$ cat config.mk
export PLATFORM = ihp-sg13g2
export DESIGN_NAME = regfile_wb_arbiter
export DESIGN_NICKNAME = d
export VERILOG_FILES = /design/src/rtl/regfile_pkg.sv /design/src/rtl/rr_arb2.sv /design/src/rtl/regfile_wb_arbiter.sv
export SDC_FILE = /design/constraint.sdc
export NUM_CORES = 1
export LEC_CHECK = 0
export ABC_AREA = 0
export ABC_CLOCK_PERIOD_IN_PS = 3200
export BUFFER_PORTS_ARGS = -buffer_cell sg13g2_buf_4
export CORE_UTILIZATION = 57
export CTS_CLUSTER_DIAMETER = 80
export DETAILED_ROUTE_END_ITERATION = 8
export GPL_ROUTABILITY_DRIVEN = 0
export GPL_TIMING_DRIVEN = 0
export PLACE_DENSITY = 0.92
export SLEW_MARGIN = 10
export SYNTH_ARGS = -nofsm -noshare
export SYNTH_HDL_FRONTEND = slang
export SYNTH_SLANG_ARGS = --single-unit
export TNS_END_PERCENT = 30
$ cat constraint.sdc
create_clock -name clk -period 3.2 [get_ports clk]
set_clock_uncertainty 0.2 [all_clocks]
set_input_delay 0.16 -clock clk [delete_from_list [all_inputs] [get_ports clk]]
set_output_delay 0.16 -clock clk [all_outputs]
set_load 0.05 [all_outputs]
$ cat src/rtl/regfile_pkg.sv
// Shared constants and types for the register-file writeback controller.
package regfile_pkg;

  localparam int unsigned DATA_W   = 32;
  localparam int unsigned REG_AW   = 5;
  localparam int unsigned NUM_REGS = 32;
  localparam int unsigned ZERO_REG = 31;

  typedef enum logic {
    WB_ALU = 1'b0,
    WB_MEM = 1'b1
  } wb_src_t;

  // 'reg' is a keyword, so the destination field is named dst.
  typedef struct packed {
    logic [REG_AW-1:0] dst;
    logic [DATA_W-1:0] data;
  } wb_req_t;

endpackage

$ cat src/rtl/rr_arb2.sv
// Two-requester round-robin arbiter; bit 0 is the ALU, bit 1 the load path.
module rr_arb2
  import regfile_pkg::*;
(
  input  logic       clk,
  input  logic       rst_n,
  input  logic [1:0] req,
  output logic [1:0] grant
);

  wb_src_t rr_ptr_q, rr_ptr_d;

  always_comb begin
    grant    = 2'b00;
    rr_ptr_d = rr_ptr_q;
    grant[0] = req[0] & (~req[1] | (rr_ptr_q == WB_ALU));
    grant[1] = req[1] & (~req[0] | (rr_ptr_q == WB_MEM));
    // Only a conflict moves the pointer; a lone requester leaves it alone.
    if (&req) begin
      rr_ptr_d = grant[0] ? WB_MEM : WB_ALU;
    end
  end

  always_ff @(posedge clk or negedge rst_n) begin
    if (!rst_n) begin
      rr_ptr_q <= WB_ALU;
    end else begin
      rr_ptr_q <= rr_ptr_d;
    end
  end

endmodule

$ cat src/rtl/regfile_wb_arbiter.sv
// Writeback arbiter, pending scoreboard and write stage for the single-port register file.
// Define REGFILE_WB_FORWARD_EN to forward the write-stage value instead of stalling on it.
module regfile_wb_arbiter #(
  parameter int unsigned DATA_W   = regfile_pkg::DATA_W,
  parameter int unsigned REG_AW   = regfile_pkg::REG_AW,
  parameter int unsigned NUM_REGS = regfile_pkg::NUM_REGS,
  parameter int unsigned ZERO_REG = regfile_pkg::ZERO_REG
) (
  input  logic              clk,
  input  logic              rst_n,
  input  logic              aluValid,
  input  logic [REG_AW-1:0] aluReg,
  input  logic [DATA_W-1:0] aluData,
  output logic              aluReady,
  input  logic              memValid,
  input  logic [REG_AW-1:0] memReg,
  input  logic [DATA_W-1:0] memData,
  output logic              memReady,
  input  logic              issueValid,
  input  logic [REG_AW-1:0] issueReg,
  output logic              issueReady,
  input  logic [REG_AW-1:0] register1,
  input  logic [REG_AW-1:0] register2,
  output logic              readStall,
  output logic              RegWrite,
  output logic [REG_AW-1:0] writeRegister,
  output logic [DATA_W-1:0] writeData,
  output logic              fwdSel1,
  output logic              fwdSel2,
  output logic [DATA_W-1:0] fwdData
);
  import regfile_pkg::*;

  localparam logic [REG_AW-1:0] ZeroAddr = REG_AW'(ZERO_REG);

  logic [1:0]          grant;
  wb_src_t             win_src;
  logic                win_valid;
  logic [REG_AW-1:0]   win_reg;
  logic [DATA_W-1:0]   win_data;
  logic                reg_write_q, reg_write_d;
  logic [REG_AW-1:0]   wr_reg_q, wr_reg_d;
  logic [DATA_W-1:0]   wr_data_q, wr_data_d;
  logic [NUM_REGS-1:0] pending_q, pending_d;
  logic                issue_fire;
  logic                hazard1, hazard2;

  rr_arb2 u_rr_arb2 (
    .clk   (clk),
    .rst_n (rst_n),
    .req   ({memValid, aluValid}),
    .grant (grant)
  );

  assign aluReady  = grant[0];
  assign memReady  = grant[1];
  assign win_valid = |grant;
  assign win_src   = grant[1] ? WB_MEM : WB_ALU;
  assign win_reg   = (win_src == WB_MEM) ? memReg : aluReg;
  assign win_data  = (win_src == WB_MEM) ? memData : aluData;

  assign issueReady = (issueReg == ZeroAddr) || !pending_q[issueReg];
  assign issue_fire = issueValid && issueReady && (issueReg != ZeroAddr);

  always_comb begin
    reg_write_d = win_valid && (win_reg != ZeroAddr);
    wr_reg_d    = wr_reg_q;
    wr_data_d   = wr_data_q;
    if (reg_write_d) begin
      wr_reg_d  = win_reg;
      wr_data_d = win_data;
    end
  end

  // Clear before set so a fresh producer wins should both ever name one register.
  always_comb begin
    pending_d = pending_q;
    if (win_valid && (win_reg != ZeroAddr)) begin
      pending_d[win_reg] = 1'b0;
    end
    if (issue_fire) begin
      pending_d[issueReg] = 1'b1;
    end
  end

  always_ff @(posedge clk or negedge rst_n) begin
    if (!rst_n) begin
      reg_write_q <= 1'b0;
      wr_reg_q    <= '0;
      wr_data_q   <= '0;
      pending_q   <= '0;
    end else begin
      reg_write_q <= reg_write_d;
      wr_reg_q    <= wr_reg_d;
      wr_data_q   <= wr_data_d;
      pending_q   <= pending_d;
    end
  end

  assign RegWrite      = reg_write_q;
  assign writeRegister = wr_reg_q;
  assign writeData     = wr_data_q;

  always_comb begin
`ifdef REGFILE_WB_FORWARD_EN
    hazard1 = (register1 != ZeroAddr) && pending_q[register1];
    hazard2 = (register2 != ZeroAddr) && pending_q[register2];
    fwdSel1 = reg_write_q && (wr_reg_q == register1) && (register1 != ZeroAddr);
    fwdSel2 = reg_write_q && (wr_reg_q == register2) && (register2 != ZeroAddr);
    fwdData = wr_data_q;
`else
    hazard1 = (register1 != ZeroAddr) &&
              (pending_q[register1] || (reg_write_q && (wr_reg_q == register1)));
    hazard2 = (register2 != ZeroAddr) &&
              (pending_q[register2] || (reg_write_q && (wr_reg_q == register2)));
    fwdSel1 = 1'b0;
    fwdSel2 = 1'b0;
    fwdData = '0;
`endif
  end

  assign readStall = hazard1 || hazard2;

endmodule

==> results of run 1 <==
==> placed cells by master, fill, tap and decap left out, types with 7 or more instances in the layout <==
cell,n
nor2b_1,8
buf_8,19
nor3_1,10
dlygate4sd3_1,78
buf_4,130
mux2_1,77
nand3_1,11
nand2b_1,10
nor2_1,15
o21ai_1,42
inv_1,35
mux4_1,21
xor2_1,7
buf_2,9
a22oi_1,9
buf_1,76
a21o_1,19
a21oi_1,16
nand2_1,25
dfrbpq_1,70
tielo,34
==> final cells by class <==
type | instances | area [um2] | area share
timing repair buffer | 236 | 3340 | 0.269
clock inverter | 10 | 54.4 | 0.00438
tie | 34 | 247 | 0.0199
buffer | 61 | 599 | 0.0482
multi-input combinational | 305 | 4210 | 0.339
inverter | 26 | 147 | 0.0118
sequential | 70 | 3430 | 0.276
clock buffer | 17 | 392 | 0.0315
==> synth_stat cells (all sizes together) <==
library cell | count | area [um2]
a21oi | 17 | 160
nor4 | 4 | 43.5
and3 | 4 | 50.8
dfrbpq | 70 | 3430
or3 | 1 | 12.7
nor3 | 11 | 107
or2 | 6 | 54.4
mux4 | 21 | 800
nand4 | 5 | 54.4
and2 | 3 | 27.2
a21o | 19 | 241
nand3 | 11 | 99.8
o21ai | 42 | 381
xor2 | 7 | 102
mux2 | 77 | 1400
a22oi | 9 | 97.6
nor2b | 8 | 72.6
a221oi | 2 | 29.0
inv | 26 | 147
nor2 | 16 | 120
xnor2 | 3 | 43.5
tielo | 1 | 7.26
nand3b | 3 | 38.1
nand2 | 26 | 192
nand2b | 10 | 90.7
buf | 61 | 599
==> per-layer routing <==
layer	wire, um	global-route usage	up-vias
Metal5	116	0	-
Metal4	4490	0.0444	28
Metal3	9920	0.188	566
Metal2	15200	0.459	2556
Metal1	-	-	2252
==> worst max-delay path, delay by kind of cell, from the launching register on <==
| kind | cells | cell delay, ns |
|---|---|---|
| mux | 2 | 0.40 |
| flops | 1 | 0.22 |
| simple gates | 2 | 0.24 |
| buf+inv | 7 | 1.46 |
==> power by group <==
part	switching (uW)	internal (uW)
Clock	297	387
Sequential	215	1520
Combinational	630	605
==> registers in the layout, summed over array words and instances (netlist names) <==
| name | cells |
|---|---|
| u_rr_arb2.rr_ptr_q | 1 |
| RegWrite | 1 |
| pending_q | 31 |
| writeRegister | 5 |
| writeData | 32 |
==> worst min-delay path by stage <==
| stage | from | endpoint | slack, ns | cells past startpoint |
|---|---|---|---|---|
| final | issueReg[3] | pending_q[5]$_DFF_PN0_ | 0.05 | 5 |
| after global routing | issueReg[3] | pending_q[5]$_DFF_PN0_ | 0.06 | 5 |
| after CTS | issueReg[3] | pending_q[5]$_DFF_PN0_ | 0.005 | 5 |
| after detailed placement | u_rr_arb2.rr_ptr_q$_DFFE_PN0P_ | u_rr_arb2.rr_ptr_q$_DFFE_PN0P_ | 0.09 | 1 |
| after global placement | u_rr_arb2.rr_ptr_q$_DFFE_PN0P_ | u_rr_arb2.rr_ptr_q$_DFFE_PN0P_ | 0.08 | 1 |
| after floorplan | rst_n | RegWrite$_DFF_PN0_ | 0.06 | 0 |
==> through the flow <==
stage | hold slack, ns | cell area, um2
after floorplan | 0.0570 | 8640
after global placement | 0.0821 | 10500
after detailed placement | 0.0884 | 10700
after CTS | 0.00534 | 12400
after global routing | 0.0560 | 12400
final | 0.0472 | 12400
==> cells by family (layout without fill, tap and decap cells) <==
kind of cell,count (synthesis),after routing,synth area share
AND/OR/NAND/NOR,108,108,0.115
buffers and inverters,87,350,0.0888
flip-flops,70,70,0.408
other,1,34,0.000864
XOR/XNOR,10,10,0.0173
multiplexers,98,98,0.262
AO/OA/AOI/OAI,89,89,0.108
==> out/metrics.csv, run 1 <==
stage,metric,value,unit
setup_path,cp_max_fo,8,
clocking,numClockSinks,70,
yosys,synth.cell_area,8400,um2
power_and_ir_drop,vdd.ir_drop.worst,3980,uV
die,start_util,0.592,
placed_design,io_buffers,127,
cells_and_area,num_antenna_cells,0,
route,wl_per_cell,39.1,um
run,drv_cap,0,
power_and_ir_drop,p_leak,0.257,uW
die,nWellTaps,0,
cells_and_area,final_core_util,0.877,
clocking,cts_tree,built,
route,via_per_inst,7.12,
timing,hold_violations,0,
cells_and_area,area_growth,48.0,%
clocking,clk_pin_slew,0.04,ns
route,drc,0,
cells_and_area,final_nets,845,
setup_path,worst_r2r_path_depth,11,
setup_path,cp_common_cell,buf_1,
setup_path,cp-start-kind,register,
setup_path,critPathLaunch,u_rr_arb2.rr_ptr_q$_DFFE_PN0P_,
timing,fin_ws,0.551,ns
grt,grt-ovfl-total,0,
timing,tns,0,ns
placed_design,place_inst,653,
setup_path,cp_slowest_cell,dlygate4sd3_1,
grt,grt_use_total,0.164,
clocking,hold_buffers,78,
clocking,cts.path.max_buffers,2,
power_and_ir_drop,p_per_area,294,nW/um2
setup_path,path_class,register to register,
yosys,avgSynthCellArea,18.1,um2
power_and_ir_drop,total_power,3650,uW
placed_design,post-dp-hpwl,17700,um
route,vias,5402,
outcome,status,"finished, violations left",
cells_and_area,nFillCells,368,
setup_path,crit_chain,nand2b_1 -> nand2_2 -> inv_4 -> buf_1 -> buf_8 -> buf_1 -> buf_1 -> buf_1 -> mux2_1 -> dlygate4sd3_1 -> mux2_1,
die,fp.dieW,156,um
timing,finalCritPeriodShare,0.828,
grt,grt_pass1_wl,42800,um
clocking,cts.repair.resized,0,
timing,fin_crit,2.65,ns
yosys,yosysSeqAreaShare,0.408,
clocking,cts_setup_buffers,0,
timing,timing.final.max_slew_violations,0,
route,ant_nets,0,
cells_and_area,drive_above_1_share,0.217,
clocking,cts_max_level,4,
yosys,synth.distinct_cells,35,
timing,fmax,0.377,GHz
setup_path,setup.worst_path.end,writeData[13]$_DFFE_PN0P_,
cells_and_area,stdcell_count,759,
setup_path,cp-end-kind,register,
setup_path,critical_path_arrival,2.67,ns
route,drt_first_pass_iters,5,
timing,slew_headroom,0.857,
setup_path,reg2reg_setup_slack,0.55,ns
die,dieHeight,156,um
die,pin_count,170,
min_path,hold_path.class,input port to register,
die,core,14200,um2
yosys,ys_warn_count,1,
route,drt_iter0_markers,667,
setup_path,r2r_start,u_rr_arb2.rr_ptr_q$_DFFE_PN0P_,
placed_design,place_ws,0.830,ns
outcome,violations,fanout limit,
setup_path,worstPathRequired,3.22,ns
clocking,cts_buffers,17,
grt,grt_max_degree,17,
grt,grt_pass1_vias,5154,
clocking,root_buffer,buf_4,
yosys,netlist_instances,463,
timing,tightestPinTransition,0.359,ns
die,design.die.area,24500,um2
timing,finalSetupViolCount,0,
grt,grt_antenna_before_repair,0,
clocking,clkLatencyLatePin,0.35,ns
yosys,ys_seq_elements,70,
setup_path,r2r_end,writeData[13]$_DFFE_PN0P_,
timing,drv_fanout,1,
setup_path,cp_slowest_stage_delay,0.44,ns
route,wl,29700,um
die,row_count,31,
timing,rsz0062_at_grt,no,
Note: power is estimated with default switching activity, not from simulation.
==> run 2: changes to the inputs <==
--- a/config.mk
+++ b/config.mk
@@ -6,14 +6,14 @@
 export NUM_CORES = 1
 export LEC_CHECK = 0
 export ABC_AREA = 0
-export ABC_CLOCK_PERIOD_IN_PS = 3200
+export ABC_CLOCK_PERIOD_IN_PS = 2510
 export BUFFER_PORTS_ARGS = -buffer_cell sg13g2_buf_4
-export CORE_UTILIZATION = 57
+export CORE_UTILIZATION = 53
 export CTS_CLUSTER_DIAMETER = 80
 export DETAILED_ROUTE_END_ITERATION = 8
 export GPL_ROUTABILITY_DRIVEN = 0
 export GPL_TIMING_DRIVEN = 0
-export PLACE_DENSITY = 0.92
+export PLACE_DENSITY = 0.87
 export SLEW_MARGIN = 10
 export SYNTH_ARGS = -nofsm -noshare
 export SYNTH_HDL_FRONTEND = slang
==> constraint.sdc (replaced) <==
create_clock -name clk -period 2.51 [get_ports clk]
set_clock_uncertainty 0.2 [all_clocks]
set_input_delay 0.1255 -clock clk [delete_from_list [all_inputs] [get_ports clk]]
set_output_delay 0.1255 -clock clk [all_outputs]
set_load 0.05 [all_outputs]
==> out/metrics.csv, run 2 (synthesis results as in run 1) <==
stage,metric,value,unit,change
timing,fin_crit,2.34,ns,-0.306 ns
timing,drv_fanout,1,,unchanged
cells_and_area,num_antenna_cells,0,,unchanged
grt,grt_pass1_vias,4966,,-3.6%
min_path,min_path_cells,3,,-2
grt,grt_pass1_wl,40500,um,-5.4%
grt,grt_use_total,0.144,,-0.0197
setup_path,worst_r2r_path_depth,11,,unchanged
placed_design,io_buffers,127,,unchanged
min_path,hold_path.class,input port to register,,
placed_design,placed_area,10700,um2,unchanged
route,vias,5249,,-2.8%
power_and_ir_drop,p_per_area,367,nW/um2,+25%
setup_path,critical_path_arrival,2.36,ns,-0.31 ns
die,row_count,32,,+3.2%
power_and_ir_drop,vdd.ir_drop.worst,7150,uV,+80%
route,ant_nets,0,,unchanged
setup_path,cp-end-kind,register,,
outcome,violations,fanout limit,,
timing,finalSetupViolCount,0,,unchanged
clocking,clk_pin_slew,0.04,ns,about the same
outcome,status,"finished, violations left",,
die,core,15200,um2,+6.9%
route,wl,27700,um,-6.8%
setup_path,cp_max_fo,8,,unchanged
clocking,cts_setup_buffers,0,,unchanged
grt,grt_max_degree,17,,unchanged
clocking,cts.path.max_buffers,2,,unchanged
run,drv_cap,0,,unchanged
route,via_per_inst,6.88,,-3.3%
timing,slew_headroom,0.872,,+0.0155
grt,grt_antenna_before_repair,0,,unchanged
timing,finalCritPeriodShare,0.934,,+0.106
die,nWellTaps,0,,unchanged
setup_path,cp-start-kind,register,,
cells_and_area,finalInstanceArea,12500,um2,+0.67%
setup_path,path_class,register to register,,
cells_and_area,final_nets,849,,+0.47%
route,wl_metal2,14100,um,-6.9%
grt,grt-ovfl-total,0,,unchanged
setup_path,worstPathRequired,2.53,ns,-0.69 ns
die,start_util,0.554,,-0.0383
route,wl_per_cell,36.2,um,-7.3%
cells_and_area,final_cell_mix,"130 x buf_4, 83 x dlygate4sd3_1, 77 x mux2_1, 70 x dfrbpq_1, 70 x buf_1",,
die,fp.dieW,161,um,+2.9%
die,design.die.area,25900,um2,+5.8%
timing,tns,0,ns,unchanged
timing,timing.final.max_slew_violations,0,,unchanged
die,pin_count,170,,unchanged
route,drt_first_pass_iters,5,,unchanged
route,drc,0,,unchanged
clocking,cts_max_level,4,,unchanged
route,top_layer,Metal5,,
timing,hold_violations,0,,unchanged
timing,fmax,0.427,GHz,+13%
route,dr_wl_metal3,9350,um,-5.8%
placed_design,post-dp-hpwl,17300,um,-2.1%
die,dieHeight,161,um,+2.9%
clocking,clkLatencyLatePin,0.34,ns,about the same
setup_path,critPathLaunch,u_rr_arb2.rr_ptr_q$_DFFE_PN0P_,,
route,route.metal4.wl,3990,um,-11%
cells_and_area,mostFrequentLayoutCell,buf_4,,
cells_and_area,largest_reg_flops,32,,unchanged
cells_and_area,drive_above_1_share,0.223,,+0.00541
setup_path,r2r_start,u_rr_arb2.rr_ptr_q$_DFFE_PN0P_,,
min_path,min_from,aluReg[2],,
cells_and_area,area_growth,49.0,%,
timing,tightestPinTransition,0.320,ns,-0.0389 ns
route,drt_iter0_markers,536,,-20%
power_and_ir_drop,p_leak,0.314,uW,+22%
clocking,cts_buffers,17,,unchanged
clocking,numClockSinks,70,,unchanged
clocking,cts_tree,built,,
timing,rsz0062_at_grt,no,,
clocking,root_buffer,buf_4,,
## run 2: metrics by stage
stage / total power [uW] / instances / worst slack (ns) / hold WS [ns] / utilization
after CTS: 4440 / 763 / 0.0709 / 0.00249 / 0.825
after global placement: 3400 / 623 / 0.993 / 0.0826 / 0.692
after floorplan: 2990 / 496 / 0.905 / 0.0225 / -
after global routing: 4730 / 763 / 0.0730 / 0.0213 / 0.825
final: 4590 / 763 / 0.167 / 0.0284 / 0.825
after detailed placement: 3480 / 653 / 0.184 / 0.0886 / 0.706
## run 2: area by class of cell
| class | count | area (um2) |
|---|---|---|
| Buffer | 61 | 599 |
| Clock buffer | 17 | 392 |
| Clock inverter | 10 | 54.4 |
| Fill cell | 448 | 2650 |
| Inverter | 26 | 147 |
| Multi-Input combinational cell | 305 | 4210 |
| Sequential cell | 70 | 3430 |
| Tie cell | 34 | 247 |
| Timing Repair Buffer | 240 | 3430 |
## run 2: final timing paths
kind | to | slack (ns)
worst min register to register | u_rr_arb2.rr_ptr_q$_DFFE_PN0P_ | 0.11
max in group asynchronous | writeData[21]$_DFFE_PN0P_ | 0.82
worst max register to register | writeData[5]$_DFFE_PN0P_ | 0.17
worst min-delay path | writeRegister[2]$_DFFE_PN0P_ | 0.03
min in group asynchronous | writeData[7]$_DFFE_PN0P_ | 0.33
worst max-delay path | writeData[5]$_DFFE_PN0P_ | 0.17
## run 2: power breakdown
| part | total [uW] | internal [uW] | switching, uW |
|---|---|---|---|
| registers | 2190 | 1940 | 252 |
| logic | 1550 | 777 | 776 |
| clock network | 846 | 493 | 353 |
## run 2: repair_timing
action                                  in CTS  in global routing
endpoints found under the hold margin       59                  0
hold buffers                                83                  0
resized for setup                            0                  5
endpoints found under the setup margin       0                 25
## run 2: worst max-delay path, stage by stage (launching register included)
cell	delay, ns
dfrbpq_1	0.20
nand2b_1	0.10
nand2_2	0.15
inv_4	0.06
buf_2	0.15
buf_8	0.11
buf_2	0.15
buf_1	0.16
buf_2	0.19
mux2_1	0.19
dlygate4sd3_1	0.41
mux2_1	0.15
## run 2: per-layer routing
layer / global-route usage / vias to the layer above
Metal1: - / 2257
Metal2: 0.405 / 2455
Metal3: 0.171 / 513
Metal4: 0.0310 / 24
Metal5: 0.00136 / -
==> run 3: changes to the inputs <==
--- a/config.mk
+++ b/config.mk
@@ -5,7 +5,7 @@
 export SDC_FILE = /design/constraint.sdc
 export NUM_CORES = 1
 export LEC_CHECK = 0
-export ABC_AREA = 0
+export ABC_AREA = 1
 export ABC_CLOCK_PERIOD_IN_PS = 2510
 export BUFFER_PORTS_ARGS = -buffer_cell sg13g2_buf_4
 export CORE_UTILIZATION = 53
@@ -13,7 +13,7 @@
 export DETAILED_ROUTE_END_ITERATION = 8
 export GPL_ROUTABILITY_DRIVEN = 0
 export GPL_TIMING_DRIVEN = 0
-export PLACE_DENSITY = 0.87
+export PLACE_DENSITY = 0.86
 export SLEW_MARGIN = 10
 export SYNTH_ARGS = -nofsm -noshare
 export SYNTH_HDL_FRONTEND = slang
==> out/metrics.csv, run 3 <==
stage,metric,value,unit,change
die,design.die.area,26700,um2,+3.4%
grt,metal2_usage,0.417,,+0.0118
setup_path,cp-start-kind,input port,,
timing,finalCritPeriodShare,0.996,,+0.0625
timing,fin_crit,2.50,ns,+0.157 ns
clocking,cts_buffers,17,,unchanged
yosys,synth.largest_area_cell,dfrbpq_1,,
yosys,synth_top_cells_by_area,"dfrbpq_1 39%, nand2_1 11%, o21ai_1 9.7%",,
route,drt_first_pass_iters,5,,unchanged
clocking,cts_tree,built,,
power_and_ir_drop,p_clk_frac,0.210,,+0.026
die,row_count,33,,+3.1%
route,wl_per_cell,31.4,um,-13%
die,start_util,0.548,,-0.00628
cells_and_area,nFillCells,550,,+23%
die,nWellTaps,0,,unchanged
power_and_ir_drop,p_leak,0.325,uW,+3.4%
die,pin_count,170,,unchanged
setup_path,cp_max_fo,8,,unchanged
outcome,violations,fanout limit,,
placed_design,io_buffers,129,,+1.6%
route,drc,0,,unchanged
yosys,synthFlopType,dfrbpq_1,,
timing,slew_headroom,0.858,,-0.0144
min_path,hold_path.class,input port to register,,
grt,grt-ovfl-total,0,,unchanged
cells_and_area,mostFrequentLayoutCell,buf_4,,
grt,grt_max_degree,17,,unchanged
cells_and_area,stdcell_count,1012,,+33%
cells_and_area,final_nets,1098,,+29%
yosys,avgSynthCellArea,12.7,um2,-30%
placed_design,place_inst,899,,+38%
yosys,ys_warn_count,1,,unchanged
route,wl_metal2,14900,um,+5.9%
clocking,root_buffer,buf_4,,
timing,finalSetupViolCount,0,,unchanged
power_and_ir_drop,internal-power,2790,uW,-13%
grt,grt_util_metal4,0.0420,,+0.0109
die,fp.dieW,164,um,+1.7%
run,drv_cap,0,,unchanged
grt,grt_use_total,0.160,,+0.0163
cells_and_area,drive_above_1_share,0.208,,-0.0143
cells_and_area,area_growth,48.8,%,about the same
route,dr_wl_metal3,11900,um,+27%
route,wl,31800,um,+15%
route,drt_iter0_markers,774,,+44%
timing,hold_violations,0,,unchanged
route,ant_nets,0,,unchanged
grt,busiest_layer,Metal2,,
yosys,ys_seq_elements,70,,unchanged
power_and_ir_drop,combPwrFrac,0.304,,-0.034
clocking,cts.path.max_buffers,2,,unchanged
outcome,status,"finished, violations left",,
power_and_ir_drop,p_sw_frac,0.307,,+0.00634
grt,metal3_usage,0.211,,+0.0398
die,core,16000,um2,+5.5%
power_and_ir_drop,power_frac_seq,0.486,,+0.009
timing,fmax,0.400,GHz,-6.3%
yosys,synth.cell_area,8760,um2,+4.3%
route,via_per_inst,6.49,,-5.7%
route,route.metal4.wl,4900,um,+23%
grt,grt_antenna_before_repair,0,,unchanged
setup_path,cp-end-kind,register,,
power_and_ir_drop,power.switching,1240,uW,-10%
timing,tightestPinTransition,0.356,ns,+0.0361 ns
timing,drv_fanout,1,,unchanged
cells_and_area,largest_reg_flops,32,,unchanged
yosys,synth_commonest_cells,"130 x nand2_1, 94 x o21ai_1, 70 x dfrbpq_1",,
timing,tns,0,ns,unchanged
clocking,clk_pin_slew,0.03,ns,about the same
power_and_ir_drop,p_per_area,309,nW/um2,-16%
die,dieHeight,164,um,+1.7%
timing,fin_ws,0.00996,ns,-0.157 ns
cells_and_area,final_core_util,0.815,,-0.0101
yosys,yosys.area.top_type_share,0.392,,-0.0168
placed_design,place_ws,0.149,ns,-0.0348 ns
timing,timing.final.max_slew_violations,0,,unchanged
placed_design,post-dp-hpwl,21000,um,+22%
clocking,clkLatencyLatePin,0.33,ns,about the same
cells_and_area,num_antenna_cells,0,,unchanged
yosys,yosysSeqAreaShare,0.392,,-0.0168
power_and_ir_drop,vdd.ir_drop.worst,7440,uV,+4.0%
clocking,cts_max_level,4,,unchanged
setup_path,critical_path_arrival,2.49,ns,+0.13 ns
route,vias,6564,,+25%
grt,grt_pass1_wl,46800,um,+16%
grt,grt_pass1_vias,6119,,+23%
yosys,synth.distinct_cells,26,,-26%
setup_path,path_class,input port to register,,
cells_and_area,final_cell_mix,"136 x buf_4, 130 x nand2_1, 96 x buf_1, 94 x o21ai_1, 84 x dlygate4sd3_1",,
setup_path,worstPathRequired,2.50,ns,-0.03 ns
yosys,synth_most_common_cell,nand2_1,,
yosys,netlist_instances,692,,+49%
clocking,numClockSinks,70,,unchanged
==> run 3: routing by layer <==
metal | up-vias | share of wire
Metal1 | 2923 | -
Metal2 | 2981 | 0.47
Metal3 | 643 | 0.37
Metal4 | 17 | 0.15
Metal5 | - | 0.0020
==> run 3: path summary, 6_finish.rpt <==
| path | from | to | slack (ns) | cells after the start |
|---|---|---|---|---|
| max in group asynchronous | rst_n | pending_q[1]$_DFF_PN0_ | 1.21 | 5 |
| hold reg to reg | pending_q[3]$_DFF_PN0_ | pending_q[3]$_DFF_PN0_ | 0.10 | 2 |
| min in group asynchronous | rst_n | pending_q[8]$_DFF_PN0_ | 0.33 | 3 |
| hold / removal | memReg[4] | writeRegister[4]$_DFFE_PN0P_ | 0.08 | 6 |
| setup / recovery | aluValid | writeData[28]$_DFFE_PN0P_ | 0.01 | 14 |
| setup reg to reg | u_rr_arb2.rr_ptr_q$_DFFE_PN0P_ | writeData[28]$_DFFE_PN0P_ | 0.13 | 11 |
==> run 3: power by group through the flow <==
stage / logic (uW) / registers [uW] / clock network (uW)
after floorplan: 516 / 2050 / 0
after global placement: 981 / 1950 / 0
after detailed placement: 1040 / 1960 / 0
after CTS: 1160 / 1950 / 828
after global routing: 1300 / 1980 / 899
final: 1220 / 1960 / 845
==> run 3: logic make-up (layout without fill, tap and decap cells) <==
kind of cell	after synthesis	count (layout)	share of synthesized area
compound gates	143	143	0.151
xor+xnor	1	1	0.00166
buf+inv	132	419	0.113
flops	70	70	0.392
other cells	1	34	0.000829
simple gates	345	345	0.341
==> run 3: final cells by class <==
| type | instances | area, um2 | area share |
|---|---|---|---|
| repair buffers | 260 | 3590 | 0.275 |
| clock buffers | 17 | 392 | 0.0301 |
| flip-flops and latches | 70 | 3430 | 0.263 |
| plain buffers | 71 | 655 | 0.0503 |
| tie cells | 34 | 247 | 0.0189 |
| inverters | 61 | 337 | 0.0259 |
| multi-input cells | 489 | 4330 | 0.332 |
| clock inverters | 10 | 54.4 | 0.00418 |
==> run 3: critical path: stages <==
cell           delay [ns]
dlygate4sd3_1        0.37
buf_4                0.11
inv_2                0.03
o21ai_1              0.19
buf_8                0.13
buf_1                0.17
buf_2                0.14
buf_2                0.15
buf_1                0.15
buf_1                0.21
nand2b_1             0.12
o21ai_1              0.08
dlygate4sd3_1        0.43
a21oi_1              0.08
==> run 3: metrics by stage <==
stage               area [um2]  hold slack [ns]  power (uW)
floorplan                 9000           0.0225        2560
global placement         10900           0.0879        2930
detailed placement       11200           0.0890        3000
CTS                      13000           0.0482        3930
global route             13000           0.0907        4180
finish                   13000           0.0792        4020
==> run 3: repair_timing <==
action,in CTS,in global routing
gates resized for setup,0,3
setup buffers,0,2
setup endpoints to repair,0,24
hold endpoints to repair,70,0
hold buffers,84,0
